### config.mk
export PLATFORM = asap7
export DESIGN_NAME = relay_dispense_ctrl
export DESIGN_NICKNAME = d
export VERILOG_FILES = /design/src/rtl/relay_dispense_ctrl.sv
export SDC_FILE = /design/constraint.sdc
export NUM_CORES = 1
export LEC_CHECK = 0
export BUFFER_PORTS_ARGS = -buffer_cell BUFx4_ASAP7_75t_R
export CAP_MARGIN = 10
export CELL_PAD_IN_SITES_DETAIL_PLACEMENT = 1
export CELL_PAD_IN_SITES_GLOBAL_PLACEMENT = 2
export CORE_UTILIZATION = 45
export CORNER = TC
export CTS_CLUSTER_DIAMETER = 50
export DETAILED_ROUTE_END_ITERATION = 6
export HOLD_SLACK_MARGIN = 6.0
export PLACE_DENSITY = 0.81
export SYNTH_ARGS = -nofsm -noshare
export SYNTH_HDL_FRONTEND = slang
export SYNTH_SLANG_ARGS = --single-unit
### constraint.sdc
# times in ps, capacitances in fF
create_clock -name clk -period 590 [get_ports clk]
set_input_delay 177 -clock clk [delete_from_list [all_inputs] [get_ports clk]]
set_output_delay 177 -clock clk [all_outputs]
set_load 0.5 [all_outputs]
### src/rtl/relay_dispense_ctrl.sv
// rtl/relay_dispense_ctrl.sv - preset-driven pump relay controller with time/flow termination
module relay_dispense_ctrl #(
    parameter int                          CLK_HZ          = 1_000_000,
    parameter int                          NUM_PRESETS     = 3,
    parameter logic [32*NUM_PRESETS-1:0]   PRESET_MS       = {32'd15000, 32'd7000, 32'd3000},
    parameter logic [32*NUM_PRESETS-1:0]   PRESET_PULSES   = {32'd1500, 32'd700, 32'd300},
    parameter int                          FLOW_TIMEOUT_MS = 2000
) (
    input  logic                   clk,
    input  logic                   rst,
    input  logic [NUM_PRESETS-1:0] btn,
    input  logic                   btn_stop,
    input  logic                   flow_pulse,
    input  logic                   mode,
    output logic                   relay_out,
    output logic                   busy,
    output logic [2:0]             sel,
    output logic                   done,
    output logic                   aborted,
    output logic                   fault
);

    localparam int              DIV       = CLK_HZ / 1000;
    localparam int              PW        = (DIV > 1) ? $clog2(DIV) : 1;
    localparam logic [PW-1:0]   PRESC_MAX = PW'(DIV - 1);
    localparam logic [31:0]     TIMEOUT   = 32'(FLOW_TIMEOUT_MS);
    localparam int              NI        = NUM_PRESETS + 2;

    typedef enum logic [1:0] {IDLE, RUN, FAULT} state_t;

    state_t            state, state_n;
    logic [NI-1:0]     raw_in, s1, s2, prev, rise;
    logic [NUM_PRESETS-1:0] btn_rise;
    logic              stop_rise, flow_rise;

    logic              mode_lat, mode_lat_n;
    logic [31:0]       target, target_n;
    logic [PW-1:0]     presc, presc_n;
    logic [31:0]       ms_cnt, ms_n;
    logic [31:0]       pulse_cnt, pulse_n;
    logic [2:0]        sel_n;
    logic              relay_n, busy_n, done_n, aborted_n, fault_n;

    logic              hit, tick, complete, timeout;
    logic [2:0]        idx;
    logic [31:0]       new_target;

    assign raw_in    = {flow_pulse, btn_stop, btn};
    assign rise      = s2 & ~prev;
    assign btn_rise  = rise[NUM_PRESETS-1:0];
    assign stop_rise = rise[NUM_PRESETS];
    assign flow_rise = rise[NUM_PRESETS+1];

    always_ff @(posedge clk or posedge rst) begin
        if (rst) begin
            s1   <= '0;
            s2   <= '0;
            prev <= '0;
        end else begin
            s1   <= raw_in;
            s2   <= s1;
            prev <= s2;
        end
    end

    always_ff @(posedge clk or posedge rst) begin
        if (rst) begin
            state     <= IDLE;
            sel       <= '0;
            mode_lat  <= 1'b0;
            target    <= '0;
            presc     <= '0;
            ms_cnt    <= '0;
            pulse_cnt <= '0;
            relay_out <= 1'b0;
            busy      <= 1'b0;
            done      <= 1'b0;
            aborted   <= 1'b0;
            fault     <= 1'b0;
        end else begin
            state     <= state_n;
            sel       <= sel_n;
            mode_lat  <= mode_lat_n;
            target    <= target_n;
            presc     <= presc_n;
            ms_cnt    <= ms_n;
            pulse_cnt <= pulse_n;
            relay_out <= relay_n;
            busy      <= busy_n;
            done      <= done_n;
            aborted   <= aborted_n;
            fault     <= fault_n;
        end
    end

    always_comb begin
        state_n    = state;
        sel_n      = sel;
        mode_lat_n = mode_lat;
        target_n   = target;
        presc_n    = presc;
        ms_n       = ms_cnt;
        pulse_n    = pulse_cnt;
        relay_n    = relay_out;
        busy_n     = busy;
        done_n     = 1'b0;
        aborted_n  = 1'b0;
        fault_n    = fault;

        // Descending scan so the lowest simultaneous index is the one kept.
        hit        = 1'b0;
        idx        = '0;
        new_target = '0;
        for (int i = NUM_PRESETS - 1; i >= 0; i--) begin
            if (btn_rise[i]) begin
                hit        = 1'b1;
                idx        = 3'(i);
                new_target = mode ? PRESET_PULSES[32*i +: 32] : PRESET_MS[32*i +: 32];
            end
        end

        tick     = (presc == PRESC_MAX);
        complete = mode_lat ? (pulse_cnt == target)
                            : (tick && (ms_cnt == target - 32'd1));
        timeout  = mode_lat && !flow_rise && tick && (ms_cnt == TIMEOUT - 32'd1);

        case (state)
            IDLE: begin
                if (hit) begin
                    sel_n = idx;
                    if (new_target == 32'd0) begin
                        done_n = 1'b1;
                    end else begin
                        state_n    = RUN;
                        mode_lat_n = mode;
                        target_n   = new_target;
                        presc_n    = '0;
                        ms_n       = '0;
                        pulse_n    = '0;
                        relay_n    = 1'b1;
                        busy_n     = 1'b1;
                    end
                end
            end
            RUN: begin
                // In flow mode the ms counter measures time since the last pulse.
                if (mode_lat && flow_rise) begin
                    pulse_n = pulse_cnt + 32'd1;
                    presc_n = '0;
                    ms_n    = '0;
                end else if (tick) begin
                    presc_n = '0;
                    ms_n    = ms_cnt + 32'd1;
                end else begin
                    presc_n = presc + PW'(1);
                end

                if (complete) begin
                    state_n = IDLE;
                    relay_n = 1'b0;
                    busy_n  = 1'b0;
                    done_n  = 1'b1;
                end else if (timeout) begin
                    state_n = FAULT;
                    relay_n = 1'b0;
                    busy_n  = 1'b0;
                    fault_n = 1'b1;
                end else if (stop_rise) begin
                    state_n   = IDLE;
                    relay_n   = 1'b0;
                    busy_n    = 1'b0;
                    aborted_n = 1'b1;
                end
            end
            FAULT: begin
                relay_n = 1'b0;
                busy_n  = 1'b0;
                if (stop_rise) begin
                    fault_n = 1'b0;
                    state_n = IDLE;
                end
            end
            default: begin
                state_n = IDLE;
                relay_n = 1'b0;
                busy_n  = 1'b0;
            end
        endcase
    end

endmodule

==> results.json, run 1 <==
{
  "clk_path_buf_depth": 2,
  "drtAntennaViolNets": 0,
  "synth.distinct_cells": 33,
  "yosys_warnings": 1,
  "holdWs_ps": 44.7,
  "outcome": "complete, no violations",
  "timing.rr.end": "ms_cnt[29]$_DFFE_PP0P_",
  "finalCritPeriodShare_pct": 74.6,
  "grt_pass1_vias": 5204,
  "worst_pin_slew_ps": 197,
  "routed_wl_microns": 1610,
  "dp_hpwl_microns": 1150,
  "grt_max_degree": 57,
  "syn_area_sq_um": 85.8,
  "final_cell_mix": "DFFASRHQNx1 (110), TIEHIx1 (110), OR3x1 (48), AND3x1 (47), INVx1 (46)",
  "syn2layout_area_growth_pct": 11.1,
  "seq_area_frac_synth_pct": 48.6,
  "clk_latency_ps": 68,
  "cts_tree": "built",
  "layout.nets": 676,
  "coreArea_sq_um": 186,
  "wl_per_cell_microns": 2.08,
  "rsz0062_at_grt": "false",
  "cts_setup_buffers": 0,
  "pin_count": 16,
  "vdd_drop_max_mv": 2.16,
  "skew_ps": 5.89,
  "holdPathStages": 1,
  "hold_class": "reg2reg",
  "vias": 5523,
  "critPathArrivalTime_ps": 491,
  "die-area_sq_um": 250,
  "drt_iter0_drc": 154,
  "die_h_microns": 15.8,
  "num_antenna_cells": 0,
  "cts_hold_buffers": 0,
  "globalplace.congestion": 0.592,
  "die_x_microns": 15.8,
  "syn_avg_cell_area_sq_um": 0.155,
  "timing.fmax_mhz": 2270,
  "fin_crit_ps": 440,
  "maxSlewViolCount": 0,
  "place_area_sq_um": 93.5,
  "clk_pin_slew_worst_paths_ps": 32,
  "grt.overflow.total": 0,
  "ys_seq_elements": 110,
  "cts_made_buffers": 9,
  "power_mw": 0.519,
  "clockRootBuffer": "BUFx4",
  "min_to": "s2[1]$_DFF_PP0_",
  "grt_pass1_wl_microns": 2610,
  "route.detailed.drc": 0,
  "postCtsResizedCells": 0,
  "powerDensity_nw_per_um2": 5440,
  "worstRegToRegCells": 7,
  "rrSetupSlack_ps": 150,
  "fin_setup_tns_ps": 0,
  "start_util_pct": 46.2,
  "via_per_inst": 7.14,
  "cp_max_fo": 15,
  "track_usage_pct": 8.10,
  "stdcell_area_sq_um": 95.3,
  "drive_gt1_share_pct": 23.9,
  "required_ps": 641,
  "timing.rr.start": "state[1]$_DFFE_PP0P_",
  "setup_viol": 0,
  "port_buffers": 14,
  "leakage_nw": 65.3,
  "worst_setup_path_end_kind": "register",
  "crit_type": "reg2reg",
  "row_count": 50,
  "netlist_instances": 554,
  "min_from": "s1[1]$_DFF_PP0_",
  "htreeDepth": 3,
  "critPathLaunchType": "register",
  "relSlewSlack_pct": 38.5,
  "drt-pass1-iter-count": 3,
  "finalHoldViolCount": 0,
  "drv_cap": 0,
  "clkSinkCount": 110
}
through the flow:
stage	util (%)	std cells	setup slack (ps)
6_report	51.3	773	150
5_1_grt	51.3	773	136
4_1_cts	51.3	773	154
3_5_place_dp	50.3	757	162
3_3_place_gp	50.3	757	168
2_1_floorplan	-	663	119
metal layers:
layer / GRT usage [%] / vias to the layer above / routed length (microns)
M7: 0 / - / 0
M2: 18.9 / 3264 / 649
M3: 16.9 / 201 / 838
M1: - / 2031 / -
M5: 2.03 / 0 / 30
M6: 0 / 0 / 0
M4: 1.70 / 27 / 89
power breakdown:
part	switching, mW	internal [mW]
registers	0.0386	0.179
clock network	0.0705	0.0522
logic	0.0971	0.0809
total	0.206	0.312
state kept, by name (all words and copies together) (netlist names):
signal,count
ms_cnt,32
sel,2
pulse_cnt,32
s2,5
target,12
presc,10
fault,1
done,1
s1,5
busy,1
mode_lat,1
prev,5
aborted,1
state,2
synth_stat cells:
library cell | instances | area [sq um]
OR5x1 | 4 | 0.467
NAND2x1 | 23 | 2.01
BUFx2 | 21 | 1.53
NOR3x1 | 3 | 0.481
AOI22x1 | 3 | 0.437
OR2x2 | 16 | 1.40
AO31x2 | 1 | 0.233
TIEHIx1 | 1 | 0.0437
XNOR2x2 | 25 | 4.01
AND3x1 | 47 | 4.11
DFFASRHQNx1 | 110 | 41.7
OR3x1 | 48 | 4.20
AO21x1 | 14 | 1.22
XOR2x2 | 30 | 4.81
OAI21x1 | 26 | 3.03
OA22x2 | 1 | 0.146
AND5x1 | 7 | 0.816
AND2x2 | 39 | 3.41
AOI21x1 | 13 | 1.52
OA211x2 | 10 | 1.17
OR4x1 | 22 | 2.25
TIELOx1 | 1 | 0.0437
BUFx6f | 1 | 0.146
AND3x2 | 1 | 0.102
NOR2x1 | 10 | 0.875
AND4x1 | 17 | 1.74
OAI22x1 | 3 | 0.437
NAND3x1 | 1 | 0.160
AO221x1 | 2 | 0.292
OA21x2 | 4 | 0.408
INVx1 | 47 | 2.06
OA222x2 | 1 | 0.175
AOI221x1 | 2 | 0.408
worst max-delay path by stage:
stage / from / to / slack, ps
after detailed placement: state[1]$_DFFE_PP0P_ / ms_cnt[29]$_DFFE_PP0P_ / 162
final: state[1]$_DFFE_PP0P_ / ms_cnt[29]$_DFFE_PP0P_ / 150
after global routing: state[1]$_DFFE_PP0P_ / ms_cnt[29]$_DFFE_PP0P_ / 136
after CTS: state[1]$_DFFE_PP0P_ / ms_cnt[29]$_DFFE_PP0P_ / 154
after floorplan: rst / aborted$_DFF_PP0_ / 119
after global placement: state[1]$_DFFE_PP0P_ / ms_cnt[29]$_DFFE_PP0P_ / 168
critical path: stages (launching register included):
cell,delay (ps)
DFFASRHQNx1,83
NAND2x1,42
AOI221x1,28
AO21x1,65
OR4x1,86
OR4x1,57
XOR2x2,37
AND2x2,19
cell type report:
| class | count | area, sq um |
|---|---|---|
| tie | 111 | 4.86 |
| clock inverter | 2 | 0.146 |
| multi-input combinational | 373 | 40.3 |
| sequential | 110 | 41.7 |
| inverter | 47 | 2.08 |
| fill | 1186 | 90.6 |
| timing repair buffer | 16 | 1.66 |
| clock buffer | 14 | 1.65 |
| tap | 100 | 2.92 |
logic make-up (layout without fill, tap and decap cells):
kind of cell	count (synthesis)	after routing	share of synthesized area, %
AO/OA/AOI/OAI	80	80	11.0
buffers and inverters	69	79	4.35
flip-flops	110	110	48.6
XOR/XNOR	55	55	10.3
AND/OR/NAND/NOR	238	238	25.6
other	2	111	0.102
(Power assumes the default switching activity.)
==> run 2, diff against run 1 <==
Settings changed: ABC_AREA set to 1, CORE_UTILIZATION 45 to 39, PLACE_DENSITY 0.81 to 0.78.
Clock period 590 ps to 380 ps, I/O delays scaled along.
==> results.json, run 2 <==
{
  "outcome": "complete, no violations",
  "yosys_warnings": 1,
  "yosysMostFrequentCell": "INVx1",
  "start_util_pct": 39.7,
  "synth_commonest_cells": "INVx1 (134), DFFASRHQNx1 (110), AND3x1 (78)",
  "drt_iter0_drc": 153,
  "rsz0062_at_grt": "false",
  "path_delay_family": "simple AND/OR/NAND/NOR gates",
  "crit_buf_inv": 3,
  "seq_area_frac_synth_pct": 42.3,
  "track_usage_pct": 8.18,
  "synth_top_area_share_pct": 42.3,
  "die_h_microns": 17.9,
  "syn2layout_area_growth_pct": 13.3,
  "ys_seq_elements": 110,
  "pin_count": 16,
  "powerDensity_nw_per_um2": 8840,
  "clk_path_buf_depth": 2,
  "required_ps": 433,
  "layout_commonest_cell": "INVx1",
  "grt_pass1_vias": 6732,
  "stdcell_area_sq_um": 112,
  "die_x_microns": 17.9,
  "critPathArrivalTime_ps": 418,
  "skew_ps": 7.82,
  "clk_pin_slew_worst_paths_ps": 38,
  "final_cell_mix": "INVx1 (133), DFFASRHQNx1 (110), TIEHIx1 (110), AND3x1 (78), NOR2x1 (68)",
  "vias": 6890,
  "cts_tree": "built",
  "layout.nets": 908,
  "rrSetupSlack_ps": 16,
  "globalplace.congestion": 0.555,
  "vdd_drop_max_mv": 2.55,
  "clkSinkCount": 110,
  "relSlewSlack_pct": 58.9,
  "die-area_sq_um": 321,
  "slowest_stage": "DFFASRHQNx1",
  "synth.largest_area_cell": "DFFASRHQNx1",
  "timing.rr.end": "ms_cnt[16]$_DFFE_PP0P_",
  "wl_per_cell_microns": 2.06,
  "cp_cell_sequence": "INVx4 -> NAND2x2 -> INVx3 -> NOR2x2 -> AO21x2 -> NOR2x2 -> BUFx6f -> AND3x4 -> NAND2x2 -> OR3x1 -> AO21x2 -> NOR2x2",
  "min_to": "s1[0]$_DFF_PP0_",
  "via_per_inst": 6.75,
  "drt-pass1-iter-count": 3,
  "worst_setup_path_end_kind": "register",
  "worst_pin_slew_ps": 132,
  "routed_wl_microns": 2100,
  "synthFlopType": "DFFASRHQNx1",
  "cts_hold_buffers": 0,
  "grt_max_degree": 40,
  "leakage_nw": 79.6,
  "port_buffers": 14,
  "syn_area_sq_um": 98.6,
  "netlist_instances": 752,
  "drv_cap": 0,
  "async_flop_share_pct": 100,
  "fin_setup_tns_ps": 0,
  "row_count": 58,
  "cp_common_cell": "NOR2x2",
  "finalCritPeriodShare_pct": 95.9,
  "cp_max_fo": 6,
  "hold_class": "in2reg",
  "synth.area.top_cells": "DFFASRHQNx1 (42%), AND3x1 (6.9%), NOR2x1 (6.0%), INVx1 (5.9%), NAND2x1 (5.1%)",
  "holdPathStages": 1,
  "timing.rr.start": "s2[0]$_DFF_PP0_",
  "post-place-ws_ps": 7.28,
  "drtAntennaViolNets": 0,
  "critPathLaunchType": "register",
  "syn_avg_cell_area_sq_um": 0.131,
  "place_area_sq_um": 109,
  "route.detailed.drc": 0,
  "grt_pass1_wl_microns": 3390,
  "grt.overflow.total": 0,
  "worstRegToRegCells": 12,
  "clk_latency_ps": 72,
  "top_regs": "ms_cnt (32), pulse_cnt (32), target (12)",
  "clockRootBuffer": "BUFx4",
  "crit_type": "reg2reg",
  "cts_made_buffers": 9,
  "slowest_delay_ps": 74,
  "finalHoldViolCount": 0,
  "coreArea_sq_um": 249,
  "setup_viol": 0,
  "maxSlewViolCount": 0,
  "setup_ws_ps": 15.8,
  "timing.fmax_mhz": 2750,
  "htreeDepth": 3,
  "dp_hpwl_microns": 1640,
  "drive_gt1_share_pct": 19.4,
  "power_mw": 0.988,
  "synth.distinct_cells": 40,
  "min_from": "btn[0]",
  "fin_crit_ps": 364,
  "num_antenna_cells": 0
}
-- run 2: metal layers --
layer | share of wire, % | vias up | wire length (microns) | GRT usage (%)
M7 | 0 | - | 0 | 0
M1 | - | 2621 | - | -
M6 | 0 | 0 | 0 | 0
M3 | 54 | 220 | 1130 | 18.1
M4 | 4.7 | 30 | 98 | 1.81
M2 | 40 | 4019 | 836 | 18.3
M5 | 1.5 | 0 | 32 | 1.43
-- run 2: where the power goes --
part / leakage, nW / total [mW] / switching [mW] / internal, mW
registers: 16.7 / 0.310 / 0.0326 / 0.277
clock network: 2.20 / 0.194 / 0.129 / 0.0648
logic: 60.7 / 0.485 / 0.286 / 0.198
total: 79.6 / 0.988 / 0.448 / 0.540
-- run 2: cell type report --
cell class	count	area [sq um]
Clock inverter	5	0.831
Inverter	143	6.56
Multi-Input combinational cell	476	48.5
Clock buffer	10	1.12
Tie cell	111	4.86
Fill cell	1663	137
Sequential cell	110	41.7
Tap cell	116	3.38
Timing Repair Buffer	49	4.84
-- run 2: cells by family after synthesis --
group | synth area share (%)
buffers and inverters | 8.48
AOI/OAI and AO/OA | 16.6
other | 0.0887
xor gates and xnor gates | 2.28
and+or+nand+nor | 30.3
DFF | 42.3
-- run 2: per-stage QoR --
stage | instances | hold WS [ps] | utilization (%)
after floorplan | 861 | 46.6 | -
after global placement | 1002 | 46.6 | 44.0
after detailed placement | 1002 | 47.7 | 44.0
after CTS | 1019 | 40.3 | 44.9
after global routing | 1020 | 35.8 | 45.0
final | 1020 | 42.4 | 45.0
-- run 2: what timing repair did --
action                                  in CTS  in global routing
endpoints found under the setup margin       1                  6
setup buffers                                2                  1
gates cloned                                 0                  0
pin swaps                                    1                  1
resized for setup                            0                  2
-- run 2: worst max-delay path by stage --
stage                     cells past startpoint                      to                 start  slack, ps
after global routing                         10  ms_cnt[27]$_DFFE_PP0P_  state[1]$_DFFE_PP0P_          1
after CTS                                    13  ms_cnt[25]$_DFFE_PP0P_       s2[0]$_DFF_PP0_          7
after detailed placement                     13  ms_cnt[25]$_DFFE_PP0P_       s2[0]$_DFF_PP0_          7
after floorplan                              12  ms_cnt[16]$_DFFE_PP0P_  state[1]$_DFFE_PP0P_         30
after global placement                       13  ms_cnt[25]$_DFFE_PP0P_       s2[0]$_DFF_PP0_         10
final                                        12  ms_cnt[16]$_DFFE_PP0P_       s2[0]$_DFF_PP0_         16
==> run 3, diff against run 2 <==
Settings changed: PLACE_DENSITY 0.78 to 0.83.
==> results.json, run 3 (same netlist as run 2, synthesis figures left out) <==
{
  "outcome": "complete, no violations",
  "finalCritPeriodShare_pct": 95.7,
  "timing.rr.start": "state[1]$_DFFE_PP0P_",
  "grt_pass1_vias": 6363,
  "relSlewSlack_pct": 65.1,
  "p_sw_mw": 0.452,
  "cp.depth": 11,
  "worstRegToRegCells": 11,
  "worst_setup_path_end_kind": "register",
  "leakage_nw": 80.1,
  "drt_iter0_drc": 115,
  "syn2layout_area_growth_pct": 14.0,
  "grt_pass1_wl_microns": 3200,
  "post-place-ws_ps": 11.2,
  "skew_ps": 8.60,
  "routed_wl_microns": 2010,
  "worstSetupEndpoint": "target[8]$_DFFE_PP0P_",
  "top_regs": "ms_cnt (32), pulse_cnt (32), target (12)",
  "switching_share_pct": 45.3,
  "fin_crit_ps": 364,
  "timing.rr.end": "target[8]$_DFFE_PP0P_",
  "track_usage_pct": 7.78,
  "setup_viol": 0,
  "cp_cell_sequence": "INVx3 -> NOR2x2 -> INVx3 -> AO21x2 -> INVx1 -> NOR2x2 -> AND2x2 -> INVx1 -> AO21x1 -> AO21x1 -> OA22x2",
  "num_antenna_cells": 0,
  "cts_made_buffers": 9,
  "cts_tree": "built",
  "slowest_stage": "DFFASRHQNx1",
  "path_delay_family": "compound AO/OA/AOI/OAI gates",
  "timing.fmax_mhz": 2750,
  "via_per_inst": 6.58,
  "fin_cells": 1023,
  "hold_class": "in2reg",
  "fin_setup_tns_ps": 0,
  "rrSetupSlack_ps": 16,
  "die-area_sq_um": 321,
  "layout.nets": 910,
  "drv_cap": 0,
  "clk_latency_ps": 73,
  "dp.cells": 1003,
  "grt.overflow.total": 0,
  "rsz0062_at_grt": "false",
  "route.detailed.drc": 0,
  "required_ps": 435,
  "globalplace.congestion": 0.580,
  "worst_pin_slew_ps": 112,
  "power_mw": 0.996,
  "coreArea_sq_um": 249,
  "dp_hpwl_microns": 1580,
  "htreeDepth": 3,
  "vias": 6733,
  "critPathArrivalTime_ps": 418,
  "finalHoldViolCount": 0,
  "internal-power_mw": 0.545,
  "drive_gt1_share_pct": 19.6,
  "row_count": 58,
  "setup_ws_ps": 16.5,
  "die_x_microns": 17.9,
  "cp_max_fo": 8,
  "maxSlewViolCount": 0,
  "wl_per_cell_microns": 1.96,
  "crit_start": "state[1]$_DFFE_PP0P_",
  "crit_type": "reg2reg",
  "clk_path_buf_depth": 2,
  "vdd_drop_max_mv": 3.35,
  "pwr-share-clk_pct": 20.7,
  "crit_buf_inv": 4,
  "grt_max_degree": 42,
  "start_util_pct": 39.7,
  "clkSinkCount": 110,
  "powerDensity_nw_per_um2": 8860,
  "cts_hold_buffers": 0,
  "p_comb_share_pct": 48.3,
  "layout_commonest_cell": "INVx1",
  "port_buffers": 14,
  "slowest_delay_ps": 72,
  "die_h_microns": 17.9,
  "critPathLaunchType": "register",
  "drtAntennaViolNets": 0,
  "drt-pass1-iter-count": 3,
  "clk_pin_slew_worst_paths_ps": 41,
  "final_cell_mix": "INVx1 (133), DFFASRHQNx1 (110), TIEHIx1 (110), AND3x1 (78), NOR2x1 (68)",
  "pin_count": 16,
  "final_util_pct": 45.2,
  "p_seq_share_pct": 31.0,
  "clockRootBuffer": "BUFx4"
}
run 3: layer usage:
metal,vias up,wire [microns],global-route usage (%)
M1,2626,-,-
M2,3903,832,18.1
M3,183,1070,16.9
M4,21,85,1.35
M5,0,24,1.31
M6,0,0,0
M7,-,0,0
run 3: repair_timing:
action / 4_1_cts / 5_1_grt
endpoints found under the setup margin: 0 / 6
resized for setup: 0 / 1
setup buffers: 0 / 4
endpoints found under the hold margin: 0 / 0
run 3: how the worst min path moves through the flow:
| stage | slack [ps] | start | endpoint | cells after the start |
|---|---|---|---|---|
| 5_1_grt | 36 | btn[1] | s1[1]$_DFF_PP0_ | 1 |
| 3_3_place_gp | 47 | s1[2]$_DFF_PP0_ | s2[2]$_DFF_PP0_ | 1 |
| 6_report | 41 | btn[1] | s1[1]$_DFF_PP0_ | 1 |
| 4_1_cts | 40 | btn[0] | s1[0]$_DFF_PP0_ | 1 |
| 3_5_place_dp | 47 | s1[3]$_DFF_PP0_ | s2[3]$_DFF_PP0_ | 1 |
| 2_1_floorplan | 47 | s1[0]$_DFF_PP0_ | s2[0]$_DFF_PP0_ | 1 |
run 3: area by class of cell:
type | count | area, sq um
fill | 1669 | 136
multi-input combinational | 476 | 48.5
sequential | 110 | 41.7
inverter | 143 | 6.55
timing repair buffer | 51 | 4.96
tie | 111 | 4.86
tap | 116 | 3.38
clock inverter | 6 | 1.37
clock buffer | 10 | 1.12
run 3: power groups by stage:
stage / clock network (mW) / registers (mW) / logic (mW)
finish: 0.206 / 0.309 / 0.482
global route: 0.218 / 0.312 / 0.509
CTS: 0.210 / 0.309 / 0.473
detailed placement: 0 / 0.318 / 0.473
global placement: 0 / 0.317 / 0.469
floorplan: 0 / 0.318 / 0.380
run 3: metrics by stage:
stage,area [sq um],hold slack [ps]
detailed placement,110,47.2
global route,112,35.7
global placement,110,46.7
CTS,112,39.9
floorplan,103,46.6
finish,112,40.6
